`config.mk`:
```
export PLATFORM = asap7
export DESIGN_NAME = axi_lite_reg_slave
export DESIGN_NICKNAME = d
export VERILOG_FILES = /design/src/rtl/axi_lite_reg_slave.sv
export SDC_FILE = /design/constraint.sdc
export NUM_CORES = 1
export LEC_CHECK = 0
export ABC_AREA = 1
export BUFFER_PORTS_ARGS = -buffer_cell BUFx2_ASAP7_75t_R
export CORE_UTILIZATION = 60
export CORNER = BC
export DETAILED_ROUTE_END_ITERATION = 16
export GPL_TIMING_DRIVEN = 0
export PLACE_DENSITY_LB_ADDON = 0.1
export RECOVER_POWER = 25
export SETUP_SLACK_MARGIN = 20.0
export SKIP_CTS_REPAIR_TIMING = 1
export SLEW_MARGIN = 20
export SYNTH_ARGS = -nofsm -noshare
export SYNTH_HDL_FRONTEND = slang
export SYNTH_SLANG_ARGS = --single-unit
```
`constraint.sdc`:
```
# times in ps, capacitances in fF
create_clock -name clk -period 479 [get_ports clk]
set_input_delay 95.8 -clock clk [delete_from_list [all_inputs] [get_ports clk]]
set_output_delay 95.8 -clock clk [all_outputs]
set_load 1 [all_outputs]
```
`src/rtl/axi_lite_reg_slave.sv`:
```
// AXI-lite register slave: NREGS x 32-bit registers, no BRESP/RRESP.
// Define AXI_LITE_REG_SLAVE_RD_PIPE_EN to add one read wait state.
module axi_lite_reg_slave #(
  parameter int          NREGS     = 8,
  parameter logic [31:0] RESET_VAL = 32'h0000_0000
) (
  input  logic                  clk,
  input  logic                  resetn,
  input  logic                  s_awvalid,
  output logic                  s_awready,
  input  logic [31:0]           s_awaddr,
  input  logic [2:0]            s_awprot,
  input  logic                  s_wvalid,
  output logic                  s_wready,
  input  logic [31:0]           s_wdata,
  input  logic [3:0]            s_wstrb,
  output logic                  s_bvalid,
  input  logic                  s_bready,
  input  logic                  s_arvalid,
  output logic                  s_arready,
  input  logic [31:0]           s_araddr,
  input  logic [2:0]            s_arprot,
  output logic                  s_rvalid,
  input  logic                  s_rready,
  output logic [31:0]           s_rdata,
  output logic [32*NREGS-1:0]   regs_q,
  output logic [NREGS-1:0]      wr_pulse
);

  logic [31:0] regs [NREGS];
  logic        aw_held;
  logic        w_held;
  logic [7:0]  aw_idx;
  logic [31:0] w_data;
  logic [3:0]  w_strb;
  logic        rd_pend;
  logic        aw_hs;
  logic        w_hs;
  logic        ar_hs;
  logic        commit;
  logic [31:0] rd_val;
  logic        unused_bits;

  assign s_awready = resetn && !aw_held && !s_bvalid;
  assign s_wready  = resetn && !w_held && !s_bvalid;
  assign s_arready = resetn && !s_rvalid && !rd_pend;

  assign aw_hs  = s_awvalid && s_awready;
  assign w_hs   = s_wvalid && s_wready;
  assign ar_hs  = s_arvalid && s_arready;
  assign commit = aw_held && w_held;

  assign unused_bits = ^{s_awaddr[31:10], s_awaddr[1:0], s_awprot,
                         s_araddr[31:10], s_araddr[1:0], s_arprot};

  always_comb begin
    rd_val = 32'hDEAD_BEEF;
    for (int i = 0; i < NREGS; i++) begin
      if (s_araddr[9:2] == 8'(i)) rd_val = regs[i];
    end
  end

  always_comb begin
    for (int i = 0; i < NREGS; i++) begin
      regs_q[32*i +: 32] = regs[i];
    end
  end

  always_ff @(posedge clk or negedge resetn) begin
    if (!resetn) begin
      aw_held  <= 1'b0;
      w_held   <= 1'b0;
      aw_idx   <= '0;
      w_data   <= '0;
      w_strb   <= '0;
      s_bvalid <= 1'b0;
    end else begin
      if (aw_hs) begin
        aw_held <= 1'b1;
        aw_idx  <= s_awaddr[9:2];
      end
      if (w_hs) begin
        w_held <= 1'b1;
        w_data <= s_wdata;
        w_strb <= s_wstrb;
      end
      if (commit) begin
        aw_held  <= 1'b0;
        w_held   <= 1'b0;
        s_bvalid <= 1'b1;
      end else if (s_bvalid && s_bready) begin
        s_bvalid <= 1'b0;
      end
    end
  end

  // Unmapped indices match no register, so they commit as a no-op.
  always_ff @(posedge clk or negedge resetn) begin
    if (!resetn) begin
      for (int i = 0; i < NREGS; i++) regs[i] <= RESET_VAL;
      wr_pulse <= '0;
    end else begin
      wr_pulse <= '0;
      if (commit) begin
        for (int i = 0; i < NREGS; i++) begin
          if (aw_idx == 8'(i)) begin
            for (int b = 0; b < 4; b++) begin
              if (w_strb[b]) regs[i][8*b +: 8] <= w_data[8*b +: 8];
            end
            if (|w_strb) wr_pulse[i] <= 1'b1;
          end
        end
      end
    end
  end

  // Read data is captured at the AR edge, before any same-edge commit lands.
  always_ff @(posedge clk or negedge resetn) begin
    if (!resetn) begin
      s_rvalid <= 1'b0;
      s_rdata  <= '0;
      rd_pend  <= 1'b0;
    end else begin
      if (s_rvalid && s_rready) s_rvalid <= 1'b0;
`ifdef AXI_LITE_REG_SLAVE_RD_PIPE_EN
      if (ar_hs) begin
        rd_pend <= 1'b1;
        s_rdata <= rd_val;
      end
      if (rd_pend) begin
        rd_pend  <= 1'b0;
        s_rvalid <= 1'b1;
      end
`else
      rd_pend <= 1'b0;
      if (ar_hs) begin
        s_rvalid <= 1'b1;
        s_rdata  <= rd_val;
      end
`endif
    end
  end

endmodule

```
==> impl_results.rst, run 1 <==
.. list-table::
   :header-rows: 1

   * - Metric
     - Value
   * - Clock network latency to the later pin of the worst-skew pair
     - 74 ps
   * - Min-Delay Path Class
     - in -> reg
   * - WL M3
     - 3490 um
   * - Worst clock skew
     - 4.73 ps
   * - Setup repair after global routing missed its margin
     - no
   * - Setup crit start kind
     - primary input
   * - Top cells by count, synth
     - 344 x DFFASRHQNx1_ASAP7_75t_R, 342 x INVx1_ASAP7_75t_R, 337 x AO21x1_ASAP7_75t_R
   * - Post-route worst setup slack
     - 5.65 ps
   * - Cell-by-cell listing of the critical path
     - BUFx8, BUFx16f, BUFx16f, AND2x4, BUFx2, BUFx2
   * - Antenna diodes
     - 0
   * - Synth unique cells
     - 26
   * - Pin slew with the least headroom to its limit
     - 337 ps
   * - Area fraction of the dominant cell type after synthesis
     - 49.3%
   * - M4 layer wire length in the routed design
     - 1350 um
   * - Area growth, synth to finish
     - 21.7%
   * - Cell leakage power
     - 162 nW
   * - Beginning of the critical path
     - resetn
   * - Critical path data arrival time
     - 378 ps
   * - Switching power
     - 0.999 mW
   * - Power per standard cell area
     - 8760 nW/um^2
   * - Relative contribution of the clock network to total power
     - 33.8%
   * - Final Wtd Congestion
     - 0.606
   * - Cell area after synthesis
     - 265 sq um
   * - Count of final max-slew check failures
     - 33
   * - Global-route total usage across every layer
     - 16.8%
   * - Switching part of the total
     - 35.4%
   * - Clock-pin slew of the registers on the worst-case setup and hold paths
     - 12 ps
   * - Num CTS Buffers
     - 40
   * - Biggest cell delay along the critical path
     - 40 ps
   * - Number of nets with antenna violations after detailed routing
     - 0
   * - Setup-violating endpoint count in the final report
     - 0
   * - Most instantiated flip-flop cell in the synthesis netlist
     - DFFASRHQNx1_ASAP7_75t_R
   * - Depth of the worst register-to-register path
     - 7
   * - Detail Placement HPWL
     - 5790 um
   * - Starting Density
     - 60.7%
   * - Final hold slack
     - 26.6 ps
   * - Layout net count
     - 2758
   * - First-pass GRT wire length
     - 10800 um
   * - Clock tree from TritonCTS
     - built
   * - Total area of multi-input combinational cells
     - 111 sq um
   * - VDD IR-drop max
     - 4.06 mV
   * - Row Count
     - 77
   * - Biggest fanout along the worst timing path
     - 100
   * - Origin of the critical flop-to-flop path
     - aw_idx[1]$_DFFE_PN0P_
   * - Sequential element share of the synthesized area
     - 49.3%
   * - Number of buffers on the longest clock path
     - 3
   * - Mean routed wirelength per cell
     - 2.66 um
   * - Number of buffers and inverters on the critical path
     - 5
   * - Std-Cell Core Area
     - 436 sq um
   * - Dominant delay contributor by cell family on the critical path
     - buffers and inverters
   * - Count of pins on the block boundary
     - 414
   * - Largest net degree at the start of global routing
     - 101
   * - Register area
     - 130 sq um
   * - Cell types occupying the most area after synthesis
     - DFFASRHQNx1_ASAP7_75t_R 49%, AO21x1_ASAP7_75t_R 11%, NOR2x1_ASAP7_75t_R 9.9%
   * - Register-to-Register Setup Slack
     - 233 ps
   * - Hold-critical path depth
     - 2
   * - Height of the die
     - 23.0 um
   * - Async S/R FF share, synth
     - 100%
   * - Number of max-capacitance violations reported
     - 0
   * - Width of the chip
     - 23.0 um
   * - TritonCTS sink count
     - 344
   * - Fill cell total of the finished layout
     - 2370
   * - Gate power share
     - 28.8%
   * - Reg power frac
     - 37.4%
   * - Number of global-route vias before repair
     - 18200
   * - Post-Syn Instances
     - 1897
   * - Crit. path cell count
     - 6
   * - Critical-path top delay cell
     - AND2x4_ASAP7_75t_R
   * - CTS HTree Levels
     - 2
   * - Top achievable clock speed
     - 2110 MHz
   * - Die ar.
     - 529 sq um
   * - Required time at the worst-slack endpoint
     - 383 ps
   * - Count of yosys warnings during synthesis
     - 1
   * - R2r endpoint
     - regs_q[47]$_DFFE_PN0P_
   * - Final period utilization
     - 98.8%
   * - Clock tree root buffer cell
     - BUFx4_ASAP7_75t_R
   * - Worst setup path class
     - in -> out
   * - Residual DRC count
     - 0
   * - Tightest slew margin relative to the limit
     - -5.17%
   * - Wire length the detailed router placed on M2
     - 2260 um
   * - Critical path endpoint category
     - output pin
   * - Hold violation count in the final report
     - 0
   * - Post-synthesis register bit count
     - 344
   * - Number of I/O port buffers
     - 359
   * - Result of the run
     - complete, but fails checks
   * - Post-Place Setup Slack
     - 57.9 ps
   * - Minimum clock period
     - 473 ps
   * - Most frequently used cell type in the post-synthesis netlist
     - DFFASRHQNx1_ASAP7_75t_R
   * - Capture point of the critical path
     - s_arready
   * - Aggregate global routing overflow
     - 0
   * - Failing checks
     - max-slew violations
   * - Number of DRC markers in iteration 0
     - 498
   * - Post-detailed-routing wire length
     - 7520 um
   * - Share of layout cells above drive strength 1
     - 23.5%
   * - Mean instance size in the synthesized netlist
     - 0.139 sq um
   * - Internal portion of total power
     - 1.82 mW
   * - Pre-antenna DRT Iters
     - 4
   * - Via count
     - 20600
   * - Ratio of routed vias to standard cells
     - 7.29
   * - Library cell occupying the most area in the post-synthesis netlist
     - DFFASRHQNx1_ASAP7_75t_R
cells by family after synthesis:
family          after synthesis  share of synthesized area (%)
buf+inv                     441                           8.70
other cells                   1                         0.0165
simple gates                657                           25.8
compound gates              454                           16.2
flops                       344                           49.3
power groups by stage:
| stage | logic [mW] | registers (mW) | clock network [mW] |
|---|---|---|---|
| floorplan | 0.564 | 1.05 | 0 |
| global placement | 0.794 | 1.07 | 0 |
| detailed placement | 0.806 | 1.07 | 0 |
| CTS | 0.810 | 1.05 | 0.950 |
| global route | 0.847 | 1.06 | 0.988 |
| finish | 0.814 | 1.05 | 0.953 |
routing by layer:
| layer | vias to the layer above | share of wire [%] | track usage (%) |
|---|---|---|---|
| M4 | 356 | 18 | 5.64 |
| M2 | 11100 | 30 | 38.9 |
| M3 | 2072 | 46 | 32.6 |
| M6 | 2 | 0.013 | 0 |
| M7 | - | 0.12 | 0.180 |
| M1 | 7083 | - | - |
| M5 | 5 | 5.5 | 5.79 |
cells in the final DEF (no fill, tap or decap):
master                   Yosys  final
NAND3x1_ASAP7_75t_R         72     72
AND2x4_ASAP7_75t_R           0      1
BUFx4f_ASAP7_75t_R          12     12
TIEHIx1_ASAP7_75t_R          1    344
BUFx12_ASAP7_75t_R           0      6
BUFx3_ASAP7_75t_R           28     29
AND4x1_ASAP7_75t_R           8      8
NOR3x1_ASAP7_75t_R          48     48
NOR2x1_ASAP7_75t_R         300    300
AND4x2_ASAP7_75t_R           1      1
INVx2_ASAP7_75t_R            7      7
AO22x1_ASAP7_75t_R           2      2
BUFx4_ASAP7_75t_R            0      5
OA21x2_ASAP7_75t_R          43     43
DFFASRHQNx1_ASAP7_75t_R    344    344
AND2x2_ASAP7_75t_R          17     16
NAND2x1_ASAP7_75t_R        129    129
NAND2x2_ASAP7_75t_R          5      5
AND3x1_ASAP7_75t_R          46     46
BUFx8_ASAP7_75t_R            0     47
OAI21x1_ASAP7_75t_R         49     49
INVx3_ASAP7_75t_R            1      1
INVx1_ASAP7_75t_R          342    342
AOI21x1_ASAP7_75t_R         15     15
BUFx2_ASAP7_75t_R           51    422
AOI221x1_ASAP7_75t_R         3      3
AO21x1_ASAP7_75t_R         337    337
NOR2x2_ASAP7_75t_R          25     25
OR3x2_ASAP7_75t_R            6      6
BUFx16f_ASAP7_75t_R          0      2
AOI22x1_ASAP7_75t_R          5      5
registers in the layout, summed over array words and instances (netlist names):
| name | cells |
|---|---|
| regs_q | 256 |
| s_rdata | 32 |
| w_data | 32 |
| aw_idx | 8 |
| wr_pulse | 8 |
| w_strb | 4 |
| aw_held | 1 |
| s_bvalid | 1 |
| s_rvalid | 1 |
| w_held | 1 |
layout make-up:
class | instances | share of cell area (%)
tie | 344 | 4.67
tap | 154 | 1.39
buffer | 91 | 2.35
multi-input combinational | 1111 | 34.5
timing repair buffer | 363 | 8.41
inverter | 350 | 4.79
sequential | 344 | 40.5
clock buffer | 69 | 3.36
worst min path at each step:
stage                                  startpoint                 endpoint  slack [ps]
final                                    s_rready     s_rvalid$_DFFE_PN0P_          27
after global routing                     s_bready     s_bvalid$_DFFE_PN0P_          21
after CTS                                s_bready     s_bvalid$_DFFE_PN0P_          23
after detailed placement  s_rdata[29]$_DFFE_PN0P_  s_rdata[29]$_DFFE_PN0P_          40
after global placement    s_rdata[29]$_DFFE_PN0P_  s_rdata[29]$_DFFE_PN0P_          40
after floorplan           s_rdata[29]$_DFFE_PN0P_  s_rdata[29]$_DFFE_PN0P_          38
worst reg2reg max path, delay by kind of cell (launching register included):
kind                   cells  stage delay (ps)
buffers and inverters      2               51
AOI/OAI and AO/OA          1               17
and+or+nand+nor            4              106
DFF                        1               56
stage by stage:
step                      power, mW  std cells  TNS, ps  util [%]  instance area [sq um]
final                          2.82       2826        0      73.9                    322
after floorplan                1.62       2240        0         -                    280
after global placement         1.87       2753   -37862      71.2                    310
after CTS                      2.81       2825        0      74.0                    322
after global routing           2.90       2826        0      73.9                    322
after detailed placement       1.87       2756        0      71.5                    311
No activity file was read; power rests on OpenSTA's default activity.
==> inputs of run 2 (changes only) <==
- PLACE_DENSITY: not set -> 0.84
- PLACE_DENSITY_LB_ADDON: 0.1 -> not set
==> impl_results.rst, run 2 (synthesized netlist as in run 1, its figures left out) <==
.. list-table::
   :header-rows: 1

   * - Metric
     - Value
   * - Final instance area
     - 320 sq um (was 322 sq um)
   * - Final non-filler cell total
     - 2818 (was 2826)
   * - Relative contribution of the clock network to total power
     - 30.4% (was 33.8%)
   * - Std-Cell Core Area
     - 436 sq um (unchanged)
   * - Ratio of routed vias to standard cells
     - 7.26 (was 7.29)
   * - Final Wtd Congestion
     - 0.625 (was 0.606)
   * - Largest net degree at the start of global routing
     - 101 (unchanged)
   * - Result of the run
     - completed (was complete, but fails checks)
   * - Placed cell area
     - 311 sq um (unchanged)
   * - Aggregate global routing overflow
     - 0 (unchanged)
   * - Count of final max-slew check failures
     - 0 (was 33)
   * - Worst clock skew
     - 5.80 ps (was 4.73 ps)
   * - Number of I/O port buffers
     - 359 (unchanged)
   * - Clock network latency to the later pin of the worst-skew pair
     - 75 ps (was 74 ps)
   * - VDD IR-drop max
     - 3.52 mV (was 4.06 mV)
   * - Number of max-capacitance violations reported
     - 0 (unchanged)
   * - Hold violation count in the final report
     - 0 (unchanged)
   * - Critical path data arrival time
     - 355 ps (was 378 ps)
   * - Power per standard cell area
     - 8420 nW/um^2 (was 8760 nW/um^2)
   * - Gate power share
     - 30.6% (was 28.8%)
   * - Most frequent cells in the layout
     - 426 x BUFx2_ASAP7_75t_R, 344 x DFFASRHQNx1_ASAP7_75t_R, 344 x TIEHIx1_ASAP7_75t_R, 342 x INVx1_ASAP7_75t_R, 337 x AO21x1_ASAP7_75t_R (was 422 x BUFx2_ASAP7_75t_R, 344 x DFFASRHQNx1_ASAP7_75t_R, 344 x TIEHIx1_ASAP7_75t_R, 342 x INVx1_ASAP7_75t_R, 337 x AO21x1_ASAP7_75t_R)
   * - Switching part of the total
     - 37.3% (was 35.4%)
   * - Detail Placement HPWL
     - 5810 um (was 5790 um)
   * - Height of the die
     - 23.0 um (unchanged)
   * - Setup crit start kind
     - primary input (unchanged)
   * - Residual DRC count
     - 0 (unchanged)
   * - Clock tree from TritonCTS
     - built (unchanged)
   * - Mean routed wirelength per cell
     - 2.73 um (was 2.66 um)
   * - Setup-violating endpoint count in the final report
     - 0 (unchanged)
   * - Global-route total usage across every layer
     - 17.2% (was 16.8%)
   * - First-pass GRT wire length
     - 11100 um (was 10800 um)
   * - Flip-flop count of the largest register after layout
     - 256 (unchanged)
   * - Biggest fanout along the worst timing path
     - 100 (unchanged)
   * - Internal portion of total power
     - 1.69 mW (was 1.82 mW)
   * - TritonCTS sink count
     - 344 (unchanged)
   * - Die ar.
     - 529 sq um (unchanged)
   * - Minimum clock period
     - 450 ps (was 473 ps)
   * - Pre-antenna DRT Iters
     - 4 (unchanged)
   * - Most frequent standard cell in the layout excluding fill and tap cells
     - BUFx2_ASAP7_75t_R (unchanged)
   * - Row Count
     - 77 (unchanged)
   * - CTS HTree Levels
     - 2 (unchanged)
   * - Switching power
     - 1.01 mW (was 0.999 mW)
   * - Starting Density
     - 60.7% (unchanged)
   * - Number of buffers on the longest clock path
     - 3 (unchanged)
   * - Final hold slack
     - 26.7 ps (was 26.6 ps)
   * - Number of cells after detailed placement
     - 2756 (unchanged)
   * - Area growth, synth to finish
     - 21.0% (was 21.7%)
   * - Width of the chip
     - 23.0 um (unchanged)
   * - Number of global-route vias before repair
     - 18600 (was 18200)
   * - Pin slew with the least headroom to its limit
     - 202 ps (was 337 ps)
   * - Number of nets with antenna violations after detailed routing
     - 0 (unchanged)
   * - Worst setup path class
     - in -> out (unchanged)
   * - Count of pins on the block boundary
     - 414 (unchanged)
   * - Top achievable clock speed
     - 2220 MHz (was 2110 MHz)
   * - Clock-pin slew of the registers on the worst-case setup and hold paths
     - 12 ps (about the same)
   * - Antenna diodes
     - 0 (unchanged)
   * - Via count
     - 20500 (was 20600)
   * - Clock tree root buffer cell
     - BUFx4_ASAP7_75t_R (unchanged)
   * - Layout net count
     - 2757 (was 2758)
   * - Required time at the worst-slack endpoint
     - 383 ps (about the same)
   * - Setup repair after global routing missed its margin
     - no (unchanged)
   * - Final period utilization
     - 94.0% (was 98.8%)
   * - Tightest slew margin relative to the limit
     - 37.0% (was -5.17%)
   * - Reg power frac
     - 39.1% (was 37.4%)
   * - Share of layout cells above drive strength 1
     - 23.3% (was 23.5%)
   * - Num CTS Buffers
     - 40 (unchanged)
   * - Critical path endpoint category
     - output pin (unchanged)
   * - Min-Delay Path Class
     - in -> async (was in -> reg)
   * - Number of DRC markers in iteration 0
     - 426 (was 498)
   * - Post-detailed-routing wire length
     - 7690 um (was 7520 um)
   * - Cell leakage power
     - 160 nW (was 162 nW)
-- run 2: path summary, 6_finish.rpt --
path / slack, ps / end / startpoint / depth (start not counted)
setup / recovery: 29 / s_wready / resetn / 6
hold / removal: 27 / s_rdata[15]$_DFFE_PN0P_ / resetn / 1
setup reg to reg: 235 / regs_q[55]$_DFFE_PN0P_ / aw_idx[1]$_DFFE_PN0P_ / 7
hold reg to reg: 42 / s_rdata[29]$_DFFE_PN0P_ / s_rdata[29]$_DFFE_PN0P_ / 1
max in group asynchronous: 289 / regs_q[27]$_DFFE_PN0P_ / resetn / 3
min in group clk: 27 / s_rvalid$_DFFE_PN0P_ / s_rready / 2
-- run 2: worst max-delay path, cell delays in order --
cell and delay, ps:
BUFx8_ASAP7_75t_R 24, BUFx16f_ASAP7_75t_R 38, AND3x1_ASAP7_75t_R 35, BUFx2_ASAP7_75t_R 20
BUFx2_ASAP7_75t_R 26, BUFx2_ASAP7_75t_R 21
-- run 2: area by class of cell --
type | count | area [sq um]
flip-flops and latches | 344 | 130
inverters | 350 | 15.4
plain buffers | 91 | 7.57
fillers | 2260 | 115
tie cells | 344 | 15.0
well taps | 154 | 4.49
repair buffers | 362 | 27.2
clock buffers | 61 | 8.57
multi-input cells | 1111 | 111
clock inverters | 1 | 0.350
-- run 2: routing by layer --
metal  global-route usage, %  up-vias  routed length, um
M7                         0        -                  0
M6                         0        0                  7
M5                      4.67        4                319
M2                      38.1    10900               2180
M3                      36.1     2132               3830
M1                         -     7074                  -
M4                      5.91      334               1350
-- run 2: metrics by stage --
stage                     util [%]  worst slack (ps)  total power, mW  TNS (ps)
after global routing          73.5              26.7             2.76         0
after detailed placement      71.5              79.9             1.88         0
final                         73.5              28.6             2.70         0
after floorplan                  -               222             1.62         0
after CTS                     73.5              79.6             2.68         0
after global placement        71.2              -331             1.87    -37278
-- run 2: power by group through the flow --
stage	logic (mW)	clock network [mW]	registers (mW)
global placement	0.798	0	1.07
floorplan	0.564	0	1.05
CTS	0.815	0.811	1.05
detailed placement	0.812	0	1.07
finish	0.823	0.819	1.05
global route	0.854	0.849	1.06
==> inputs of run 3 (changes only) <==
- CELL_PAD_IN_SITES_DETAIL_PLACEMENT: not set -> 1
- CELL_PAD_IN_SITES_GLOBAL_PLACEMENT: not set -> 1
- CORE_UTILIZATION: 60 -> 48
==> impl_results.rst, run 3 (synthesized netlist as in run 1, its figures left out) <==
.. list-table::
   :header-rows: 1

   * - Metric
     - Value
   * - Biggest cell delay along the critical path
     - 40 ps (was 38 ps)
   * - Largest net degree at the start of global routing
     - 103 (was 101)
   * - Die ar.
     - 649 sq um (was 529 sq um)
   * - Area growth, synth to finish
     - 20.8% (was 21.0%)
   * - Clock-pin slew of the registers on the worst-case setup and hold paths
     - 15 ps (was 12 ps)
   * - Worst setup path class
     - in -> out (unchanged)
   * - Depth of the worst register-to-register path
     - 7 (unchanged)
   * - Number of I/O port buffers
     - 359 (unchanged)
   * - Beginning of the critical path
     - resetn (unchanged)
   * - Flip-flop count of the largest register after layout
     - 256 (unchanged)
   * - Register-to-Register Setup Slack
     - 226 ps (was 235 ps)
   * - Global-route total usage across every layer
     - 15.1% (was 17.2%)
   * - Height of the die
     - 25.5 um (was 23.0 um)
   * - Count of pins on the block boundary
     - 414 (unchanged)
   * - Cell leakage power
     - 160 nW (about the same)
   * - Min-Delay Path Class
     - in -> async (unchanged)
   * - Number of DRC markers in iteration 0
     - 472 (was 426)
   * - Tightest slew margin relative to the limit
     - 12.2% (was 37.0%)
   * - TritonCTS sink count
     - 344 (unchanged)
   * - CTS HTree Levels
     - 1 (was 2)
   * - Via count
     - 21000 (was 20500)
   * - Most common cell on crit path
     - BUFx2_ASAP7_75t_R (unchanged)
   * - Count of final max-slew check failures
     - 0 (unchanged)
   * - Critical path endpoint category
     - output pin (unchanged)
   * - Final hold slack
     - 30.2 ps (was 26.7 ps)
   * - Share of layout cells above drive strength 1
     - 22.5% (was 23.3%)
   * - Std-Cell Core Area
     - 544 sq um (was 436 sq um)
   * - Most frequent cells in the layout
     - 416 x BUFx2_ASAP7_75t_R, 344 x DFFASRHQNx1_ASAP7_75t_R, 344 x TIEHIx1_ASAP7_75t_R, 342 x INVx1_ASAP7_75t_R, 337 x AO21x1_ASAP7_75t_R (was 426 x BUFx2_ASAP7_75t_R, 344 x DFFASRHQNx1_ASAP7_75t_R, 344 x TIEHIx1_ASAP7_75t_R, 342 x INVx1_ASAP7_75t_R, 337 x AO21x1_ASAP7_75t_R)
   * - Clock network latency to the later pin of the worst-skew pair
     - 69 ps (was 75 ps)
   * - Antenna diodes
     - 0 (unchanged)
   * - Minimum clock period
     - 475 ps (was 450 ps)
   * - Hold violation count in the final report
     - 0 (unchanged)
   * - Detail Placement HPWL
     - 6410 um (was 5810 um)
   * - Critical path data arrival time
     - 380 ps (was 355 ps)
   * - Pre-antenna DRT Iters
     - 4 (unchanged)
   * - Sum of internal, switching and leakage power
     - 2.68 mW (was 2.70 mW)
   * - Setup crit start kind
     - primary input (unchanged)
   * - Final non-filler cell total
     - 2812 (was 2818)
   * - Power per standard cell area
     - 8400 nW/um^2 (was 8420 nW/um^2)
   * - Pin slew with the least headroom to its limit
     - 281 ps (was 202 ps)
   * - Clock tree from TritonCTS
     - built (unchanged)
   * - Ratio of routed vias to standard cells
     - 7.48 (was 7.26)
   * - Cell-by-cell listing of the critical path
     - BUFx8, BUFx16f, BUFx4, BUFx16f, AND3x1, BUFx2, BUFx2, BUFx2 (was BUFx8, BUFx16f, AND3x1, BUFx2, BUFx2, BUFx2)
   * - Residual DRC count
     - 0 (unchanged)
   * - Aggregate global routing overflow
     - 0 (unchanged)
   * - Required time at the worst-slack endpoint
     - 383 ps (about the same)
   * - Aggregate negative setup slack
     - 0 ps (unchanged)
   * - Post-detailed-routing wire length
     - 8470 um (was 7690 um)
   * - R2r endpoint
     - regs_q[55]$_DFFE_PN0P_ (unchanged)
   * - Origin of the critical flop-to-flop path
     - aw_idx[1]$_DFFE_PN0P_ (unchanged)
   * - Num CTS Buffers
     - 19 (was 40)
   * - First-pass GRT wire length
     - 11900 um (was 11100 um)
   * - Starting Density
     - 48.6% (was 60.7%)
   * - Setup-violating endpoint count in the final report
     - 0 (unchanged)
   * - Mean routed wirelength per cell
     - 3.01 um (was 2.73 um)
   * - Row Count
     - 86 (was 77)
   * - Number of global-route vias before repair
     - 19100 (was 18600)
   * - Width of the chip
     - 25.5 um (was 23.0 um)
   * - Number of max-capacitance violations reported
     - 0 (unchanged)
   * - Critical-path top delay cell
     - BUFx4_ASAP7_75t_R (was BUFx16f_ASAP7_75t_R)
   * - Number of buffers on the longest clock path
     - 3 (unchanged)
   * - Setup repair after global routing missed its margin
     - no (unchanged)
   * - Share of the core filled with cells in the final layout
     - 58.8% (was 73.5%)
   * - Number of nets with antenna violations after detailed routing
     - 0 (unchanged)
   * - Result of the run
     - completed (unchanged)
   * - Final period utilization
     - 99.2% (was 94.0%)
   * - Worst clock skew
     - 7.10 ps (was 5.80 ps)
   * - Top achievable clock speed
     - 2100 MHz (was 2220 MHz)
   * - Final Wtd Congestion
     - 0.584 (was 0.625)
   * - Number of cells after detailed placement
     - 2774 (was 2756)
   * - Clock tree root buffer cell
     - BUFx8_ASAP7_75t_R (was BUFx4_ASAP7_75t_R)
   * - VDD IR-drop max
     - 4.19 mV (was 3.52 mV)
   * - Layout net count
     - 2741 (was 2757)
   * - Most frequent standard cell in the layout excluding fill and tap cells
     - BUFx2_ASAP7_75t_R (unchanged)
   * - Biggest fanout along the worst timing path
     - 84 (was 100)
==> run 3: area by class of cell <==
class                           instances  area, sq um
Tie cell                              344         15.0
Multi-Input combinational cell       1111          111
Buffer                                 91         7.57
Tap cell                              172         5.02
Timing Repair Buffer                  367         27.7
Clock inverter                          5        0.408
Clock buffer                           28         7.00
Fill cell                            4037          224
Inverter                              350         15.4
Sequential cell                       344          130
==> run 3: worst max-delay path by stage <==
stage | endpoint | slack (ps) | depth (start not counted)
3_5_place_dp | s_wready | 20 | 8
5_1_grt | s_wready | 18 | 8
2_1_floorplan | s_rdata[3]$_DFFE_PN0P_ | 222 | 10
3_3_place_gp | s_wready | -366 | 5
4_1_cts | s_wready | 9 | 8
6_report | s_wready | 4 | 8
==> run 3: power breakdown <==
part	internal (mW)	leakage (nW)	switching [mW]
combinational	0.304	118	0.530
sequential	0.946	35.6	0.108
clock	0.411	7.13	0.385
==> run 3: per-layer routing <==
layer | share of wire [%] | track usage [%] | wire length, um
M2 | 33 | 35.2 | 2810
M3 | 50 | 32.5 | 4270
M4 | 13 | 3.29 | 1140
M5 | 3.1 | 2.74 | 261
M6 | 0 | 0 | 0
M7 | 0 | 0 | 0
==> run 3: critical path, delay by kind of cell <==
kind,cells,cell delay [ps]
buf+inv,7,178
simple gates,1,27
==> run 3: through the flow <==
| step | instance area (sq um) | setup slack, ps |
|---|---|---|
| final | 320 | 3.67 |
| after global routing | 320 | 18.3 |
| after CTS | 319 | 8.61 |
| after detailed placement | 312 | 19.7 |
| after global placement | 311 | -366 |
| after floorplan | 280 | 222 |
